Note: the PDK is modified. The flow below ran on IHP SG13G2 with a modified .lib file, in which the cells' delays, pin capacitances and power were randomly rescaled. The results are therefore not those of the original IHP SG13G2. The other PDK files (.lef, .gds, wire RC) are unchanged.

[src/rtl/burst_param_sequencer.sv]
// Steps a burst divider through a small table of {m1, m2, rep} entries, advancing on each
// rising edge of the divider's silent phase so that new parameters land during silence.
module burst_param_sequencer #(
    parameter int unsigned DIV_WIDTH    = 10,
    parameter int unsigned REP_WIDTH    = 4,
    parameter int unsigned PHASE2_WIDTH = 10
) (
    input  logic                    clk,
    input  logic                    reset,
    input  logic                    cfg_we,
    input  logic [1:0]              cfg_addr,
    input  logic [DIV_WIDTH-1:0]    cfg_m1,
    input  logic [PHASE2_WIDTH-1:0] cfg_m2,
    input  logic [REP_WIDTH-1:0]    cfg_rep,
    input  logic [1:0]              seq_len,
    input  logic [7:0]              loop_count,
    input  logic                    start,
    input  logic                    stop,
    input  logic                    abort,
    input  logic                    phase_status_in,
    output logic                    enable_out,
    output logic [DIV_WIDTH-1:0]    m1_out,
    output logic [PHASE2_WIDTH-1:0] m2_out,
    output logic [REP_WIDTH-1:0]    rep_out,
    output logic [1:0]              cur_index,
    output logic                    busy,
    output logic                    done
);

    typedef enum logic [1:0] {StIdle, StLoad, StRun} state_e;

    state_e                  state_q, state_d;
    logic [DIV_WIDTH-1:0]    tbl_m1  [4];
    logic [PHASE2_WIDTH-1:0] tbl_m2  [4];
    logic [REP_WIDTH-1:0]    tbl_rep [4];
    logic [DIV_WIDTH-1:0]    m1_q;
    logic [PHASE2_WIDTH-1:0] m2_q;
    logic [REP_WIDTH-1:0]    rep_q;
    logic [1:0]              idx_q, idx_d;
    logic [7:0]              pass_q, pass_d;
    logic                    stop_q, stop_d;
    logic                    phase_q;
    logic                    done_q, done_d;
    logic                    load;
    logic [1:0]              load_sel;
    logic                    boundary;

    // A zero m1 or m2 means the divider never reaches silence, so the entry is terminal.
    assign boundary = !phase_q && phase_status_in && (m1_q != '0) && (m2_q != '0);

    always_comb begin
        state_d  = state_q;
        idx_d    = idx_q;
        pass_d   = pass_q;
        stop_d   = stop_q;
        done_d   = 1'b0;
        load     = 1'b0;
        load_sel = 2'd0;
        unique case (state_q)
            StIdle: begin
                if (start) state_d = StLoad;
            end
            StLoad: begin
                if (abort) begin
                    state_d = StIdle;
                    done_d  = 1'b1;
                end else begin
                    load    = 1'b1;
                    idx_d   = 2'd0;
                    pass_d  = 8'd0;
                    stop_d  = 1'b0;
                    state_d = StRun;
                end
            end
            StRun: begin
                if (abort) begin
                    state_d = StIdle;
                    done_d  = 1'b1;
                end else begin
                    if (stop) stop_d = 1'b1;
                    if (boundary) begin
                        if (stop_q) begin
                            state_d = StIdle;
                            done_d  = 1'b1;
                        end else if (idx_q < seq_len) begin
                            idx_d    = idx_q + 2'd1;
                            load     = 1'b1;
                            load_sel = idx_q + 2'd1;
                        end else if ((loop_count != 8'd0) && (pass_q == loop_count - 8'd1)) begin
                            state_d = StIdle;
                            done_d  = 1'b1;
                        end else begin
                            idx_d  = 2'd0;
                            pass_d = pass_q + 8'd1;
                            load   = 1'b1;
                        end
                    end
                end
            end
            default: state_d = StIdle;
        endcase
    end

    always_ff @(posedge clk or posedge reset) begin
        if (reset) begin
            state_q <= StIdle;
            m1_q    <= '0;
            m2_q    <= '0;
            rep_q   <= '0;
            idx_q   <= 2'd0;
            pass_q  <= 8'd0;
            stop_q  <= 1'b0;
            phase_q <= 1'b0;
            done_q  <= 1'b0;
        end else begin
            state_q <= state_d;
            idx_q   <= idx_d;
            pass_q  <= pass_d;
            stop_q  <= stop_d;
            phase_q <= phase_status_in;
            done_q  <= done_d;
            if (load) begin
                m1_q  <= tbl_m1[load_sel];
                m2_q  <= tbl_m2[load_sel];
                rep_q <= tbl_rep[load_sel];
            end
        end
    end

    always_ff @(posedge clk or posedge reset) begin
        if (reset) begin
            for (int i = 0; i < 4; i++) begin
                tbl_m1[i]  <= '0;
                tbl_m2[i]  <= '0;
                tbl_rep[i] <= '0;
            end
        end else if (cfg_we) begin
            tbl_m1[cfg_addr]  <= cfg_m1;
            tbl_m2[cfg_addr]  <= cfg_m2;
            tbl_rep[cfg_addr] <= cfg_rep;
        end
    end

    assign enable_out = (state_q == StRun);
    assign busy       = (state_q != StIdle);
    assign done       = done_q;
    assign cur_index  = idx_q;
    assign m1_out     = m1_q;
    assign m2_out     = m2_q;
    assign rep_out    = rep_q;

endmodule

[config.mk]
export PLATFORM = ihp-sg13g2
export DESIGN_NAME = burst_param_sequencer
export DESIGN_NICKNAME = d
export VERILOG_FILES = /design/src/rtl/burst_param_sequencer.sv
export SDC_FILE = /design/constraint.sdc
export NUM_CORES = 1
export LEC_CHECK = 0
export BUFFER_PORTS_ARGS = -buffer_cell sg13g2_buf_1
export CORE_ASPECT_RATIO = 0.75
export CORE_MARGIN = 22
export CORE_UTILIZATION = 55
export DETAILED_ROUTE_END_ITERATION = 16
export GPL_TIMING_DRIVEN = 0
export LIB_FILES = /design/modified/sg13g2_stdcell_typ_1p20V_25C.lib
export PLACE_DENSITY = 0.78
export SLEW_MARGIN = 10
export SYNTH_ARGS = -nofsm -noshare
export SYNTH_HDL_FRONTEND = slang
export SYNTH_SLANG_ARGS = --single-unit
[constraint.sdc]
create_clock -name clk -period 9.9 [get_ports clk]
set_input_delay 1.98 -clock clk [delete_from_list [all_inputs] [get_ports clk]]
set_output_delay 1.98 -clock clk [all_outputs]
set_load 0.005 [all_outputs]
[ihp-sg13g2_excerpts/config.mk]
# From ihp-sg13g2/config.mk (excerpt)
# The design's config.mk overrides what is set with ?=.
export DONT_USE_CELLS += \
sg13g2_lgcp_1 \
sg13g2_sighold \
sg13g2_slgcp_1 \
sg13g2_dfrbp_2
export MIN_ROUTING_LAYER    ?= Metal2
export MAX_ROUTING_LAYER    ?= Metal5
[ihp-sg13g2_excerpts/tech.lef]
# From ihp-sg13g2/lef/sg13g2_tech.lef (excerpt)
LAYER Metal1
  TYPE ROUTING ;
  DIRECTION HORIZONTAL ;
  PITCH 0.42 ;
  WIDTH 0.16 ;
END Metal1
LAYER Metal2
  TYPE ROUTING ;
  DIRECTION VERTICAL ;
  PITCH 0.48 ;
  WIDTH 0.20 ;
END Metal2
LAYER Metal3
  TYPE ROUTING ;
  DIRECTION HORIZONTAL ;
  PITCH 0.42 ;
  WIDTH 0.20 ;
END Metal3
LAYER Metal4
  TYPE ROUTING ;
  DIRECTION VERTICAL ;
  PITCH 0.48 ;
  WIDTH 0.20 ;
END Metal4
LAYER Metal5
  TYPE ROUTING ;
  DIRECTION HORIZONTAL ;
  PITCH 0.42 ;
  WIDTH 0.20 ;
END Metal5
# From ihp-sg13g2/lef/sg13g2_stdcell.lef (excerpt)
SITE CoreSite
  CLASS CORE ;
  SIZE 0.48 BY 3.78 ;
END CoreSite
[ihp-sg13g2_excerpts/setRC.tcl]
# From ihp-sg13g2/setRC.tcl (excerpt)
# Resistance in kohm and capacitance in pF, per um of wire. Final timing uses extracted values instead.
set_layer_rc -layer Metal2 -resistance 2.53519E-03 -capacitance 1.69121E-04
set_layer_rc -layer Metal3 -resistance 1.54329E-03 -capacitance 1.82832E-04
set_layer_rc -layer Metal4 -resistance 6.31424E-04 -capacitance 1.66454E-04
set_layer_rc -layer Metal5 -resistance 6.84051E-04 -capacitance 8.57431E-05
set_wire_rc -signal -resistance 2.07259E-03 -capacitance 1.73072E-04
set_wire_rc -clock -resistance 2.48603E-03 -capacitance 1.44812E-04
[ihp-sg13g2_excerpts/modified/cells.lib]
/* modified .lib: these are not the original PDK's values */
/* Excerpt of the modified library that the flow read. It holds, for a selection of cell families,
   the type with the most instances after synthesis of the first run. It also covers part of the
   worst setup path after layout of the first run. Delay tables are given for some arcs of that
   path, cut to the rows and columns near its slews and loads. Where several tables fit an arc's
   edges, the slowest sets its delay; tables that set no delay on this path are left out. The other
   tables are samples, cut to their first index points. Other cells, attributes and tables are
   omitted. */
/* /design/modified/sg13g2_stdcell_typ_1p20V_25C.lib (modified) */
library (sg13g2_stdcell_typ_1p20V_25C) {
  delay_model : table_lookup;
  capacitive_load_unit (1,pf);
  leakage_power_unit : "1pW";
  time_unit : "1ns";
  voltage_unit : "1V";
  nom_voltage : 1.2;
  power_lut_template (POWER_7x7ds1) {
    variable_1 : input_transition_time;
    variable_2 : total_output_net_capacitance;
  }
  lu_table_template (TIMING_DELAY_7x7ds1) {
    variable_1 : input_net_transition;
    variable_2 : total_output_net_capacitance;
  }
  power_lut_template (passive_POWER_7x1ds1) {
    variable_1 : input_transition_time;
  }
  cell (sg13g2_a221oi_1) {
    area : 14.5152;
    cell_leakage_power : 86.8208;
    pin (Y) {
      direction : "output";
      function : "!((A1*A2)+(B1*B2)+C1)";
      timing () {
        related_pin : "A1";
        timing_sense : negative_unate;
        timing_type : combinational;
        when : "(A2 * !B1 * !B2 * !C1)";
        cell_fall (TIMING_DELAY_7x7ds1) {
          index_1 ("0.0186, 0.0966");
          index_2 ("0.001, 0.0234, 0.039");
          values ( \
            "0.0518243, 0.152915, 0.219112", \
            "0.088305, 0.195458, 0.261822" \
          );
        }
      }
    }
    pin (A1) {
      direction : "input";
      capacitance : 0.00281822;
    }
    pin (A2) {
      direction : "input";
      capacitance : 0.00285235;
    }
    pin (B1) {
      direction : "input";
      capacitance : 0.0027783;
    }
    pin (B2) {
      direction : "input";
      capacitance : 0.00286956;
    }
    pin (C1) {
      direction : "input";
      capacitance : 0.0027131;
    }
  }
  cell (sg13g2_and2_1) {
    area : 9.072;
    cell_leakage_power : 48.1635;
    pin (X) {
      direction : "output";
      function : "(A*B)";
      timing () {
        related_pin : "A";
        timing_sense : positive_unate;
        timing_type : combinational;
        cell_rise (TIMING_DELAY_7x7ds1) {
          index_1 ("0.0186, 0.0966");
          index_2 ("0.001, 0.0234");
          values ( \
            "0.0656345, 0.133731", \
            "0.0975023, 0.166563" \
          );
        }
      }
    }
    pin (A) {
      direction : "input";
      capacitance : 0.00221203;
    }
    pin (B) {
      direction : "input";
      capacitance : 0.00220642;
    }
  }
  cell (sg13g2_buf_1) {
    area : 7.2576;
    cell_leakage_power : 43.0236;
    pin (X) {
      direction : "output";
      function : "A";
      timing () {
        related_pin : "A";
        timing_sense : positive_unate;
        timing_type : combinational;
        cell_rise (TIMING_DELAY_7x7ds1) {
          index_1 ("0.0186, 0.0966");
          index_2 ("0.039, 0.0648, 0.108");
          values ( \
            "0.155713, 0.226203, 0.34395", \
            "0.189017, 0.259396, 0.377324" \
          );
        }
      }
    }
    pin (A) {
      direction : "input";
      capacitance : 0.00278397;
    }
  }
  cell (sg13g2_dfrbpq_1) {
    area : 48.9888;
    cell_leakage_power : 173.575;
    pin (Q) {
      direction : "output";
      function : "IQ";
      timing () {
        related_pin : "CLK";
        timing_sense : non_unate;
        timing_type : rising_edge;
        cell_rise (TIMING_DELAY_7x7ds1) {
          index_1 ("0.0186, 0.0966, 0.174");
          index_2 ("0.001, 0.0234, 0.039");
          values ( \
            "0.129739, 0.183891, 0.219844", \
            "0.160923, 0.215553, 0.251601", \
            "0.182228, 0.236757, 0.272797" \
          );
        }
      }
    }
    pin (CLK) {
      direction : "input";
      capacitance : 0.0026312;
      internal_power () {
        rise_power (passive_POWER_7x1ds1) {
          index_1 ("0.0186, 0.0966");
          values ( \
            "0.00839557, 0.00810198" \
          );
        }
      }
    }
    pin (D) {
      direction : "input";
      capacitance : 0.00134864;
    }
    pin (RESET_B) {
      direction : "input";
      capacitance : 0.00483233;
    }
    ff (IQ,IQN) {
      clear : "RESET_B'";
      clocked_on : "CLK";
      next_state : "D";
    }
  }
  cell (sg13g2_inv_1) {
    area : 5.4432;
    cell_leakage_power : 42.8422;
    pin (Y) {
      direction : "output";
      function : "!(A)";
      timing () {
        related_pin : "A";
        timing_sense : negative_unate;
        timing_type : combinational;
        cell_rise (TIMING_DELAY_7x7ds1) {
          index_1 ("0.0186, 0.0966");
          index_2 ("0.001, 0.0234, 0.039");
          values ( \
            "0.0322866, 0.133288, 0.201175", \
            "0.0625384, 0.199985, 0.270577" \
          );
        }
      }
      internal_power () {
        related_pin : "A";
        rise_power (POWER_7x7ds1) {
          index_1 ("0.0186, 0.0966, 0.174");
          index_2 ("0.001, 0.0234, 0.039");
          values ( \
            "0.00103249, 0.00132772, 0.00132366", \
            "0.00103219, 0.00116338, 0.00121551", \
            "0.00115695, 0.0011255, 0.00115699" \
          );
        }
      }
    }
    pin (A) {
      direction : "input";
      capacitance : 0.00286745;
    }
  }
  cell (sg13g2_mux2_1) {
    area : 18.144;
    cell_leakage_power : 88.682;
    pin (X) {
      direction : "output";
      function : "(!S*A0)+(S*A1)";
      timing () {
        related_pin : "S";
        timing_sense : negative_unate;
        timing_type : combinational;
        when : "(A0 * !A1)";
        cell_fall (TIMING_DELAY_7x7ds1) {
          index_1 ("0.174, 0.3294, 0.6408");
          index_2 ("0.001, 0.0234");
          values ( \
            "0.164276, 0.22028", \
            "0.190215, 0.246299", \
            "0.228154, 0.284259" \
          );
        }
      }
      internal_power () {
        related_pin : "S";
        rise_power (POWER_7x7ds1) {
          index_1 ("0.0186, 0.0966");
          index_2 ("0.001, 0.0234");
          values ( \
            "0.00735218, 0.00766047", \
            "0.0072782, 0.00757085" \
          );
        }
      }
    }
    pin (A0) {
      direction : "input";
      capacitance : 0.00297519;
    }
    pin (A1) {
      direction : "input";
      capacitance : 0.00308653;
    }
    pin (S) {
      direction : "input";
      capacitance : 0.00540383;
    }
  }
  cell (sg13g2_nand2_1) {
    area : 7.2576;
    cell_leakage_power : 27.6235;
    pin (Y) {
      direction : "output";
      function : "!(A*B)";
      timing () {
        related_pin : "A";
        timing_sense : negative_unate;
        timing_type : combinational;
        cell_rise (TIMING_DELAY_7x7ds1) {
          index_1 ("0.0186, 0.0966, 0.174");
          index_2 ("0.001, 0.0234");
          values ( \
            "0.0283975, 0.108575", \
            "0.054632, 0.161891", \
            "0.0677241, 0.204135" \
          );
        }
      }
    }
    pin (A) {
      direction : "input";
      capacitance : 0.00256848;
    }
    pin (B) {
      direction : "input";
      capacitance : 0.00265053;
    }
  }
  cell (sg13g2_nor2_1) {
    area : 7.2576;
    cell_leakage_power : 45.6079;
    pin (Y) {
      direction : "output";
      function : "!(A+B)";
      timing () {
        related_pin : "A";
        timing_sense : negative_unate;
        timing_type : combinational;
        cell_rise (TIMING_DELAY_7x7ds1) {
          index_1 ("0.0186, 0.0966");
          index_2 ("0.001, 0.0234");
          values ( \
            "0.0524349, 0.216146", \
            "0.0820133, 0.25505" \
          );
        }
      }
    }
    pin (A) {
      direction : "input";
      capacitance : 0.00340556;
    }
    pin (B) {
      direction : "input";
      capacitance : 0.00326935;
    }
  }
  cell (sg13g2_o21ai_1) {
    area : 9.072;
    cell_leakage_power : 74.7176;
    pin (Y) {
      direction : "output";
      function : "!((A1+A2)*B1)";
      timing () {
        related_pin : "A1";
        timing_sense : negative_unate;
        timing_type : combinational;
        cell_rise (TIMING_DELAY_7x7ds1) {
          index_1 ("0.0186, 0.0966");
          index_2 ("0.001, 0.0234, 0.039");
          values ( \
            "0.0782046, 0.261644, 0.387251", \
            "0.111558, 0.299557, 0.425496" \
          );
        }
      }
    }
    pin (A1) {
      direction : "input";
      capacitance : 0.00401214;
    }
    pin (A2) {
      direction : "input";
      capacitance : 0.00397531;
    }
    pin (B1) {
      direction : "input";
      capacitance : 0.00381946;
    }
  }
  cell (sg13g2_or3_1) {
    area : 12.7008;
    cell_leakage_power : 51.2077;
    pin (X) {
      direction : "output";
      function : "(A+B+C)";
      timing () {
        related_pin : "A";
        timing_sense : positive_unate;
        timing_type : combinational;
        cell_fall (TIMING_DELAY_7x7ds1) {
          index_1 ("0.0186, 0.0966, 0.174");
          index_2 ("0.001, 0.0234, 0.039");
          values ( \
            "0.148921, 0.232858, 0.275276", \
            "0.17917, 0.263281, 0.306098", \
            "0.200286, 0.285722, 0.328583" \
          );
        }
      }
    }
    pin (A) {
      direction : "input";
      capacitance : 0.00233481;
    }
    pin (B) {
      direction : "input";
      capacitance : 0.00227487;
    }
    pin (C) {
      direction : "input";
      capacitance : 0.00216277;
    }
  }
  cell (sg13g2_or4_1) {
    area : 14.5152;
    pin (X) {
      direction : "output";
      function : "(A+B+C+D)";
      timing () {
        related_pin : "A";
        timing_sense : positive_unate;
        timing_type : combinational;
        cell_fall (TIMING_DELAY_7x7ds1) {
          index_1 ("0.0186, 0.0966, 0.174");
          index_2 ("0.001, 0.0234, 0.039");
          values ( \
            "0.208684, 0.306087, 0.352078", \
            "0.238011, 0.335391, 0.382187", \
            "0.259167, 0.357248, 0.403649" \
          );
        }
      }
    }
    pin (A) {
      direction : "input";
      capacitance : 0.00232906;
    }
    pin (B) {
      direction : "input";
      capacitance : 0.00224744;
    }
    pin (C) {
      direction : "input";
      capacitance : 0.00221795;
    }
    pin (D) {
      direction : "input";
      capacitance : 0.00214406;
    }
  }
  cell (sg13g2_xnor2_1) {
    area : 14.5152;
    cell_leakage_power : 97.3835;
    pin (Y) {
      direction : "output";
      function : "!(A^B)";
      timing () {
        related_pin : "A";
        timing_sense : non_unate;
        timing_type : combinational;
        cell_rise (TIMING_DELAY_7x7ds1) {
          index_1 ("0.0186, 0.0966");
          index_2 ("0.001, 0.0234");
          values ( \
            "0.0565719, 0.193872", \
            "0.0852153, 0.227326" \
          );
        }
      }
    }
    pin (A) {
      direction : "input";
      capacitance : 0.00640884;
    }
    pin (B) {
      direction : "input";
      capacitance : 0.00580067;
    }
  }
}
Results with the modified .lib:
# After elaboration in Yosys (flattened, before gate mapping)
# Cells that the tools add are included.
# word_totals
reg_bits	135
wordCells	122
out_inout_bits	29
inputBits	43
# classes
n_eq_ne	15
add_sub_neg	3
muxes	61
n_reduce_logical	16
bitwise_logic	2
magnitude_cmp	4
# ops
operator	count
$bwmux 40	2
$mux 10	5
$mux 8	6
$bmux 10 s2	2
$mux 2	18
$demux 10 s2	1
$reduce_bool 10->1	2
$bwmux 16	1
$pmux 8 s2	1
$mux 1	15
$ne 2x2->1 const B	7
$mux 4	3
$add 8x1->8 const B	1
$bmux 4 s2	1
$demux 4 s2	1
$eq 8x8->1	1
$reduce_and 4->1	2
$reduce_bool 8->1	1
$sub 8x1->8 const B	1
$reduce_and 7->1	1
$ge 3x3->1 const B	2
$not 2->3	2
$pmux 1 s2	3
$pmux 2 s3	1
16 further kinds	21

# Depth between registers and ports, before layout
# Gate-level depths: netlist of the first run.
# depth
ltp_word	11
ltp_mapped	11
ltp_nobuf	7

# Least setup slack after synthesis of the first run
# Ideal clock, no wire load.
# synth_path
kind	in2reg
from	input port loop_count[0]
to	register m2_q[1] (netlist: m2_out[1])
arrival_ns	3.339
setup_time_ns	0.100
n_path_buf	4
setup_slack_ns	6.461
cell_stages	11
cell_sequence	or4_1 -> buf_4 -> nor2_1 -> a221oi_1 -> or4_1 -> buf_2 -> or3_1 -> a21oi_2 -> buf_8 -> buf_16 -> mux2_1
# synth_between
elab_chain_len	9
elab_cells_between_ends	10
cone_classes	add/sub: 1; eq/ne: 1; mux: 6; reduce/logical: 2
# synth_rtl
element	line	text
from (decl)	16	input logic [7:0] loop_count,
$sub 8x1->8	89	end else if ((loop_count != 8'd0) && (pass_q == loop_count - 8'd1)) begin
$eq 8x8->1	89	
$logic_and 1x1->1 (*)	89	
$mux 1 (*)	89	
$mux 1 (*)	85	end else if (idx_q < seq_len) begin
$mux 1 (*)	82	if (stop_q) begin
$mux 1 (*)	81	if (boundary) begin
$mux 1 (*)	76	if (abort) begin
$pmux 1 s2 (*)	59	unique case (state_q)
to (signal assigned)	124	m2_q <= tbl_m2[load_sel];
to (decl)	37	logic [PHASE2_WIDTH-1:0] m2_q;
# Mark *: on every way between the ends. The rest lies on a longest branch, timed or not.
# A chain may end at the register's enable or synchronous reset.

# Worst setup path in the final report of the first run
# layout_path
from	input port loop_count[0]
to	register m1_q[1] (netlist: m1_out[1])
# layout_between
elab_chain_len	9
elab_cells_between_ends	10
cone_classes	add/sub: 1; eq/ne: 1; mux: 6; reduce/logical: 2
# layout_rtl
element	line	text
$sub 8x1->8	89	
$eq 8x8->1	89	
$logic_and 1x1->1 (*)	89	
$mux 1 (*)	89	
$mux 1 (*)	85	
$mux 1 (*)	82	
$mux 1 (*)	81	
$mux 1 (*)	76	
$pmux 1 s2 (*)	59	
to (signal assigned)	123	m1_q <= tbl_m1[load_sel];
to (decl)	36	logic [DIV_WIDTH-1:0] m1_q;
# Marked as above.

# Cells and area after synthesis of the first run, for the excerpt's cell types
# synth_cell_usage
lib_cell	count	area_um2
dfrbpq_1	135	6613.5
mux2_1	123	2231.7
inv_1	86	468.1
nor2_1	40	290.3
o21ai_1	39	353.8
nand2_1	31	225.0
a221oi_1	26	377.4
buf_1	20	145.2
or3_1	7	88.9
xnor2_1	6	87.1
or4_1	3	43.5
and2_1	2	18.1
other types (18)	64	742.1
total	582	11684.7

# Cell delays on the worst setup path of the routed design of the first run
# With extracted wires. A load is pins plus wire; the timer also models wire resistance, so a delay can differ from the table's value at that load.
# layout_path_start
kind	in2reg
input_arrival_ns	1.9800
# layout_path_arcs
lib_cell	pins	edge_in_out	input_wire_delay_ns	input_transition_ns	fanout	load_pF	cell_delay_ns	out_arrival_ns
buf_1	A to X	fall to fall	0.0000	0.0001	5	0.0212	0.0922	2.0723
or4_1	A to X	fall to fall	0.0002	0.0717	1	0.0058	0.2496	2.3220
buf_4	A to X	fall to fall	0.0000	0.0554	4	0.0211	0.0922	2.4143
nor2_1	A to Y	fall to rise	0.0001	0.0304	1	0.0041	0.0800	2.4944
a221oi_1	A1 to Y	rise to fall	0.0000	0.0802	1	0.0038	0.0938	2.5882
or4_1	A to X	fall to fall	0.0000	0.0796	1	0.0061	0.2537	2.8419
buf_2	A to X	fall to fall	0.0001	0.0562	4	0.0180	0.0994	2.9414
or3_1	A to X	fall to fall	0.0002	0.0393	1	0.0074	0.1808	3.1224
a21oi_2	A2 to Y	fall to rise	0.0001	0.0534	1	0.0119	0.0970	3.2194
buf_8	A to X	rise to rise	0.0001	0.0822	8	0.1121	0.1269	3.3464
buf_16	A to X	rise to rise	0.0003	0.0671	3	0.0229	0.0820	3.4288
buf_1	A to X	rise to rise	0.0002	0.0214	8	0.0792	0.2655	3.6945
mux2_1	S to X	rise to fall	0.0016	0.3187	1	0.0039	0.1956	3.8918
# layout_capture
arrival_ns	3.8918
required_time_ns	10.1836
setup_slack_ns	6.2918

Results with the modified .lib:
==> results of run 1 <==
## logic make-up after synthesis
group | Yosys count | share of synthesized area [%]
AOI/OAI and AO/OA | 77 | 7.30
xor gates and xnor gates | 7 | 0.870
buffers and inverters | 119 | 7.19
DFF | 135 | 56.6
muxes | 123 | 19.1
and+or+nand+nor | 121 | 8.94
## area by class of cell
type,count,area (um2)
plain buffers,33,372
fillers,916,6870
multi-input cells,328,4230
clock buffers,56,1550
inverters,86,468
flip-flops and latches,135,6610
repair buffers,116,842
## per-stage QoR
stage / hold WS (ns) / cells / power [mW] / area [um2] / utilization [%]
finish: 0.260 / 754 / 1.57 / 14100 / 67.2
global placement: 0.255 / 653 / 0.893 / 12200 / 58.2
CTS: 0.262 / 754 / 1.58 / 14100 / 67.2
detailed placement: 0.256 / 698 / 0.900 / 12500 / 59.8
floorplan: 0.248 / 582 / 0.824 / 11700 / -
global route: 0.267 / 754 / 1.63 / 14100 / 67.2
## flip-flops by register name, summed over array words and instances (netlist names), 2 cells and up
register   cells
tbl_m1        40
tbl_m2        40
tbl_rep       16
m1_out        10
m2_out        10
pass_q         8
rep_out        4
cur_index      2
state_q        2
## Yosys cell counts (all sizes together), types with 2 or more instances
cell | n | area share (%)
a21o | 2 | 0.22
a21oi | 10 | 0.82
a221oi | 26 | 3.2
and2 | 2 | 0.16
buf | 33 | 3.2
dfrbpq | 135 | 57
inv | 86 | 4.0
mux2 | 123 | 19
nand2 | 31 | 1.9
nand2b | 2 | 0.16
nand3 | 9 | 0.70
nand3b | 2 | 0.22
nor2 | 40 | 2.5
nor2b | 6 | 0.47
nor3 | 9 | 0.76
nor4 | 7 | 0.65
o21ai | 39 | 3.0
or3 | 7 | 0.76
or4 | 3 | 0.37
xnor2 | 6 | 0.75
## worst min path at each step
stage                  to        from  slack, ns
2_1_floorplan  tbl_m1[25]  tbl_m1[25]       0.25
3_3_place_gp   tbl_m2[28]  tbl_m2[28]       0.26
3_5_place_dp    tbl_m2[3]   tbl_m2[3]       0.26
4_1_cts        tbl_m1[24]  tbl_m1[24]       0.26
5_1_grt        tbl_m1[24]  tbl_m1[24]       0.27
6_report       rep_out[2]  rep_out[2]       0.26
## power breakdown
part / switching [mW] / total [mW] / internal [mW]
clock network: 0.214 / 0.673 / 0.458
registers: 0.0501 / 0.727 / 0.677
logic: 0.0850 / 0.169 / 0.0845
total: 0.350 / 1.57 / 1.22
## per-layer routing
metal	vias to the layer above	wire length (um)	global-route usage (%)	share of wire [%]
Metal5	-	53	0	0.22
Metal4	6	692	0	2.9
Metal3	121	11200	15.0	46
Metal2	2256	12200	22.4	51
Metal1	2438	-	-	-
==> qor.yml, run 1 <==
critical_path:
  crit_fanout: 8
  path_delay_family: "buffers and inverters"
  arrival_ns: 3.89
  critPathLaunch: "loop_count[0]"
  path_depth: 13
  cp-start-kind: "input port"
  required_ns: 10.18
  critPathCaptureType: "flop"
  crit_end: "m1_out[1]"
  crit_type: "input port to flop"
  r2r-start: "m1_out[2]"
  reg2reg_to: "m2_out[4]"
  r2r_cells: 12
  slowest_delay_ns: 0.27
  slowest_stage: "buf_1"
  regToRegSetupSlack_ns: 7.68
  crit_chain: "buf_1, or4_1, buf_4, nor2_1, a221oi_1, or4_1, buf_2, or3_1, a21oi_2, buf_8, buf_16, buf_1, mux2_1"
  cp_num_buf_inv: 6
clock_network:
  hold_buffers: 0
  worstSkewPairLatency_ns: 0.38
  ctsHtreeMaxLevel: 5
  cts_sinks: 135
  tritoncts.num_buffers: 49
  cts_root_buf: "buf_8"
  cts_resized: 0
  clock_path_buffers: 3
  cts_setup_buffers: 0
  tritoncts: "done"
  clk_pin_slew_ns: 0.02
timing:
  finalHoldViolations: 0
  fin_skew_ns: 0.00538
  tns_ns: 0
  layout_setup_ws_ns: 6.29
  worst_pin_slew_ns: 0.701
  finalCritPeriodShare_pct: 36.4
  setup_viol: 0
  drv_fanout: 1
  report.final.slew_viol_count: 0
  period_minus_slack_ns: 3.61
  slew_headroom_pct: 72.1
  clock.fmax_mhz: 277
  rsz0062_at_grt: "no"
floorplan:
  initial_core_util_pct: 55.8
  floorplan.die_area_um2: 36100
  die_width_um: 212
  design.core.area_um2: 21000
  die_h_um: 170
  nWellTaps: 0
  rows: 33
  ios: 72
hold_path:
  holdPathStages: 1
  hp-class: "flop to flop"
drt:
  vias: 4821
  drt_iter0_drc: 236
  totalWireLength_um: 24100
  wl_per_cell_um: 32.0
  first_pass_iters: 4
  drc: 0
  ant_nets: 0
  avgViaCountPerCell: 6.39
synthesis:
  yosysUniqueCellTypes: 30
  synth_fp_nets: 625
  netlist_instances: 582
  synth-seq-cells: 135
  netlist_area_um2: 11700
  syn_area_per_cell_um2: 20.1
  synth-seq-area-share_pct: 56.6
  synth-main-ff-cell: "dfrbpq_1"
  ys_warn_count: 1
placement:
  io_buffer_count: 71
  gp_congestion: 0.519
  hpwl_um: 17800
  dp_slack_ns: 5.90
power:
  vdd_ir_drop_max_mv: 1.73
  p_leak_nw: 284
  power_density_nw_per_um2: 111
global_routing:
  overflow: 0
  antenna_found_initial: 0
  track_usage_pct: 9.12
  grt_start_max_net_pins: 17
  grt_pass1_wl_um: 36900
  grt_pass1_vias: 5126
cells_and_area:
  final_common_cell: "buf_1"
  layout_common_cells: "buf_1 (143), dfrbpq_1 (135), mux2_1 (123)"
  nets: 792
  area_growth_pct: 20.5
  antenna_cells: 0
  drive_gt1_share_pct: 8.49
status:
  violations: "max-fanout violations"
  status: "complete, but fails checks"
run:
  cap_violations: 0
Note: power is estimated with default switching activity, not from simulation.
==> inputs of run 2 (changes only) <==
- clock period: 9.9 -> 3.6 ns (I/O delays scaled with it)
Results with the modified .lib:
==> run 2 against run 1 <==
Compared with the run above:
- the run still ends with max-fanout violations unresolved
- clock power rose to 2.7 times the previous value
- flip-flop and latch count did not move
- via count rose by 1.7%
- sequential share of layout area barely moved
- non-clock buffer count rose by 1
- global-route usage barely moved
- sequential power rose to 2.8 times the previous value
- first-iteration DRC count rose by 0.42%
- clock skew rose by 0.0018 ns
- critical path type unchanged
- largest power group unchanged
==> qor.yml, run 2 (synthesized netlist as in run 1, its figures left out) <==
status:
  status: "complete, but fails checks"
  violations: "max-fanout violations"
cells_and_area:
  drive_gt1_share_pct: 8.61
  layout_common_cells: "buf_1 (144), dfrbpq_1 (135), mux2_1 (123)"
  final-instance-count-excl-fill: 755
  final-seq-area_um2: 6610
  final_common_cell: "buf_1"
  fill_cells: 907
  area_growth_pct: 20.6
  antenna_cells: 0
  reg.largest.list: "tbl_m1: 40 flops, tbl_m2: 40 flops, tbl_rep: 16 flops"
  utilization_pct: 67.2
  nets: 793
  multiInputGateArea_um2: 4230
global_routing:
  antenna_found_initial: 0
  overflow: 0
  grt_pass1_vias: 5229
  track_usage_pct: 9.17
  grt_pass1_wl_um: 37500
  grt_start_max_net_pins: 17
timing:
  period_minus_slack_ns: 2.39
  clock.fmax_mhz: 418
  fin_skew_ns: 0.00722
  hold_ws_ns: 0.260
  rsz0062_at_grt: "no"
  finalCritPeriodShare_pct: 66.5
  slew_headroom_pct: 71.0
  drv_fanout: 1
  worst_pin_slew_ns: 0.726
  tns_ns: 0
  finalHoldViolations: 0
  setup_viol: 0
  report.final.slew_viol_count: 0
clock_network:
  worstSkewPairLatency_ns: 0.39
  cts_setup_buffers: 0
  tritoncts: "done"
  cts_resized: 0
  clk_pin_slew_ns: 0.02
  cts_sinks: 135
  hold_buffers: 0
  tritoncts.num_buffers: 49
  cts_root_buf: "buf_8"
  ctsHtreeMaxLevel: 5
  clock_path_buffers: 3
critical_path:
  r2r-start: "m1_out[2]"
  reg2reg_to: "m2_out[4]"
  r2r_cells: 12
  crit_type: "input port to flop"
  required_ns: 3.88
  regToRegSetupSlack_ns: 1.44
  arrival_ns: 2.68
  cp-start-kind: "input port"
  crit_fanout: 8
  critPathCaptureType: "flop"
floorplan:
  nWellTaps: 0
  die_h_um: 170
  floorplan.die_area_um2: 36100
  rows: 33
  die_width_um: 212
  design.core.area_um2: 21000
  ios: 72
  initial_core_util_pct: 55.8
placement:
  placed_cells: 699
  io_buffer_count: 71
  hpwl_um: 17800
  gp_congestion: 0.517
drt:
  drc: 0
  vias: 4903
  first_pass_iters: 6
  ant_nets: 0
  wl_per_cell_um: 32.0
  totalWireLength_um: 24200
  avgViaCountPerCell: 6.49
  drt_iter0_drc: 237
power:
  vdd_ir_drop_max_mv: 3.22
  p_sw_share_pct: 22.4
  power_density_nw_per_um2: 307
  p_switching_uw: 969
  seqPwrFrac_pct: 46.4
  power_mw: 4.32
  p_leak_nw: 285
  p_comb_share_pct: 10.8
  p_int_mw: 3.35
  power_frac_clock_pct: 42.8
hold_path:
  hp-class: "flop to flop"
  holdCritStartpoint: "tbl_m1[21]"
  holdPathStages: 1
  worst_hold_path.endpoint: "tbl_m1[21]"
run:
  cap_violations: 0
==> run 2: cell types whose count changed in the layout (fill, tap and decap cells not counted) <==
cell   previous run  this run
buf_1           143       144
inv_2             0         1
inv_1            86        85
==> run 2: worst max-delay path, stage by stage <==
cell      delay, ns
buf_1          0.09
or4_1          0.25
buf_4          0.09
xor2_1         0.09
a221oi_1       0.09
or4_1          0.26
buf_2          0.11
or3_1          0.19
a21oi_2        0.11
buf_8          0.13
buf_16         0.08
buf_1          0.26
mux2_1         0.20
==> run 2: how the worst max path moves through the flow <==
stage / from / endpoint / slack, ns / depth (start not counted)
detailed placement: loop_count[0] / m1_out[9] / 0.86 / 13
finish: loop_count[0] / m1_out[0] / 1.21 / 13
floorplan: reset / cur_index[0] / 1.02 / 1
global route: loop_count[0] / m1_out[8] / 1.15 / 13
CTS: loop_count[0] / m1_out[0] / 1.24 / 13
global placement: reset / pass_q[2] / 0.36 / 2
==> run 2: power by group through the flow <==
| stage | logic, mW | registers, mW | clock network (mW) |
|---|---|---|---|
| after floorplan | 0.280 | 1.97 | 0 |
| after global placement | 0.433 | 2.01 | 0 |
| after detailed placement | 0.466 | 2.01 | 0 |
| after CTS | 0.474 | 2.00 | 1.86 |
| after global routing | 0.519 | 2.03 | 1.93 |
| final | 0.466 | 2.01 | 1.85 |
==> run 2: cell type report <==
type                    instances  area share, %
flip-flops and latches        135           46.9
multi-input cells             328           30.0
clock buffers                  56           11.0
repair buffers                117           6.03
inverters                      86           3.34
plain buffers                  33           2.64
==> run 2: through the flow <==
step                instance area (um2)  setup slack (ns)
floorplan                         11700              1.02
global placement                  12200             0.362
detailed placement                12500             0.857
CTS                               14100              1.24
global route                      14100              1.15
finish                            14100              1.21
==> run 2: layer usage <==
layer	share of wire, %	track usage [%]	routed length, um
Metal2	50	22.0	12100
Metal3	46	15.1	11200
Metal4	3.6	0.388	876
Metal5	0	0	0
==> inputs of run 3 (changes only) <==
- ABC_AREA: default -> 1
- PLACE_DENSITY: 0.78 -> 0.77
- clock period: 3.6 -> 2.3 ns (I/O delays scaled with it)
Results with the modified .lib:
==> run 3 against run 2 <==
Compared with the run above:
- the flow still finishes with violations (max-fanout violations)
- flip-flop and latch count unchanged
- setup slack got worse by 1.0 ns
- critical path depth increased by 1
- sequential share of layout area decreased by 2.7 points
- combinational power increased by 70%
==> qor.yml, run 3 <==
status:
  status: "complete, but fails checks"
  violations: "max-fanout violations"
synthesis:
  synth_compound_area_share_pct: 14.2
  ys_warn_count: 1
  synth-main-ff-cell: "dfrbpq_1"
  synth-seq-cells: 135
  netlist_area_um2: 12400
  yosys-top-cells-area: "dfrbpq_1 (53%), o21ai_1 (9.3%), nand2_1 (8.4%)"
  synth_top_area_share_pct: 53.5
  yosysUniqueCellTypes: 32
  syn_area_per_cell_um2: 15.6
  synth_largest_area_cell: "dfrbpq_1"
  yosys.area_share.simple_pct: 22.8
  synth_fp_nets: 834
  synth_comb_area_leader: "simple AND/OR/NAND/NOR gates"
  synth_top_cells_by_count: "nand2_1 (143), dfrbpq_1 (135), o21ai_1 (127)"
  synthMuxAreaShare_pct: 0.147
  synth.most_common_cell: "nand2_1"
  synth-xor-area-share_pct: 0.939
  netlist_instances: 791
  synth-seq-area-share_pct: 53.5
critical_path:
  path_common_cell: "nand2_1"
  r2r_cells: 14
  arrival_ns: 2.38
  critPathCaptureType: "flop"
  path_depth: 14
  regToRegSetupSlack_ns: 0.20
  slowest_stage: "nor4_1"
  cp_num_buf_inv: 5
  crit_chain: "nor4_1, nand3_1, nand2_1, inv_1, nand2_1, buf_4, buf_2, buf_4, buf_1, a21oi_1, o21ai_1, nand2_1, nand2_2, nand2_2"
  crit_type: "flop to flop"
  cp-start-kind: "flop"
  slowest_delay_ns: 0.28
  crit_fanout: 8
  path_delay_family: "simple AND/OR/NAND/NOR gates"
  required_ns: 2.58
drt:
  totalWireLength_um: 26800
  wl_per_cell_um: 27.3
  avgViaCountPerCell: 6.01
  vias: 5912
  drc: 0
  ant_nets: 0
  first_pass_iters: 4
  drt_iter0_drc: 259
timing:
  setup_viol: 0
  hold_ws_ns: 0.175
  finalHoldViolations: 0
  finalCritPeriodShare_pct: 91.2
  period_minus_slack_ns: 2.10
  worst_pin_slew_ns: 0.393
  drv_fanout: 1
  rsz0062_at_grt: "no"
  tns_ns: 0
  report.final.slew_viol_count: 0
  clock.fmax_mhz: 477
  fin_skew_ns: 0.0227
  slew_headroom_pct: 84.3
global_routing:
  track_usage_pct: 9.65
  grt_pass1_vias: 6200
  overflow: 0
  antenna_found_initial: 0
  grt_pass1_wl_um: 42300
  grt_start_max_net_pins: 17
placement:
  placed_cells: 927
  io_buffer_count: 71
  gp_congestion: 0.527
  place_area_um2: 13400
  hpwl_um: 20300
power:
  p_sw_share_pct: 24.2
  power_frac_clock_pct: 43.2
  seqPwrFrac_pct: 45.1
  p_leak_nw: 295
  vdd_ir_drop_max_mv: 10.3
  p_comb_share_pct: 11.7
  power_density_nw_per_um2: 451
  p_switching_mw: 1.63
  p_int_mw: 5.11
hold_path:
  hp-class: "input port to flop"
  holdPathStages: 1
cells_and_area:
  reg.largest.list: "tbl_m1: 40 flops, tbl_m2: 40 flops, tbl_rep: 16 flops"
  final_area_um2: 14900
  final_common_cell: "buf_1"
  final-instance-count-excl-fill: 984
  nets: 1022
  area_growth_pct: 20.8
  utilization_pct: 67.2
  drive_gt1_share_pct: 16.3
  antenna_cells: 0
  layout_common_cells: "buf_1 (166), nand2_1 (139), dfrbpq_1 (135)"
clock_network:
  clk_pin_slew_ns: 0.02
  tritoncts.num_buffers: 49
  cts_sinks: 135
  ctsHtreeMaxLevel: 5
  tritoncts: "done"
  worstSkewPairLatency_ns: 0.40
  cts_root_buf: "buf_8"
  hold_buffers: 0
  clock_path_buffers: 3
floorplan:
  nWellTaps: 0
  rows: 34
  die_width_um: 217
  ios: 72
  initial_core_util_pct: 55.7
  design.core.area_um2: 22200
  die_h_um: 174
  floorplan.die_area_um2: 37700
run:
  cap_violations: 0
run 3: cell count changes after synthesis, moves of 9 or more:
cell / change
mux2_1: -122
nand2_1: +112
o21ai_1: +88
a21oi_1: +46
nand2_2: +46
nand3_1: +27
a221oi_1: -26
nor2_1: +26
nor2_2: +26
inv_1: -13
buf_4: +9
run 3: repair_timing:
| action | CTS | global route |
|---|---|---|
| pin swaps | 1 | 0 |
| resized for setup | 0 | 5 |
| endpoints found under the setup margin | 3 | 14 |
| gates cloned | 0 | 0 |
| setup buffers | 1 | 0 |
run 3: final timing paths:
| path | start | end |
|---|---|---|
| worst max register to register | m2_out[5] | m2_out[1] |
| worst min register to register | tbl_m1[4] | tbl_m1[4] |
| max in group asynchronous | reset | m2_out[2] |
| worst max-delay path | m2_out[5] | m2_out[1] |
| min in group asynchronous | reset | pass_q[7] |
| worst min-delay path | phase_status_in | phase_q |
run 3: power groups by stage:
stage          registers [mW]  logic, mW  clock network, mW
2_1_floorplan            3.02      0.456                  0
3_3_place_gp             3.04      0.731                  0
5_1_grt                  3.07      0.905               3.04
4_1_cts                  3.04      0.798               2.91
6_report                 3.04      0.791               2.91
3_5_place_dp             3.05      0.786                  0
run 3: cell type report:
cell class	count	area (um2)
Timing Repair Buffer	137	996
Buffer	44	573
Sequential cell	135	6610
Inverter	77	466
Multi-Input combinational cell	535	4730
Fill cell	1071	7270
Clock buffer	56	1550
run 3: per-stage QoR:
step           setup WS (ns)  total power [mW]
2_1_floorplan          0.495              3.47
3_3_place_gp           0.173              3.77
3_5_place_dp         -0.0871              3.83
4_1_cts               0.0713              6.75
5_1_grt               0.0190              7.02
6_report               0.202              6.74
run 3: cell families after synthesis:
logic type,after synthesis
DFF,135
buffers and inverters,121
and+or+nand+nor,336
AOI/OAI and AO/OA,190
xor gates and xnor gates,8
muxes,1
run 3: layer usage:
layer | global-route usage (%) | wire length [um] | vias to the layer above
Metal3 | 16.5 | 12800 | 122
Metal5 | 0 | 23 | -
Metal4 | 0 | 679 | 2
Metal1 | - | - | 3047
Metal2 | 22.7 | 13300 | 2741
run 3: worst reg2reg max path, stage by stage, from the launching register on:
cell and delay, ns:
dfrbpq_1 0.15, nor4_1 0.28, nand3_1 0.15, nand2_1 0.15, inv_1 0.11, nand2_1 0.07
buf_4 0.10, buf_2 0.15, buf_4 0.14, buf_1 0.19, a21oi_1 0.12, o21ai_1 0.07
nand2_1 0.15, nand2_2 0.11, nand2_2 0.06
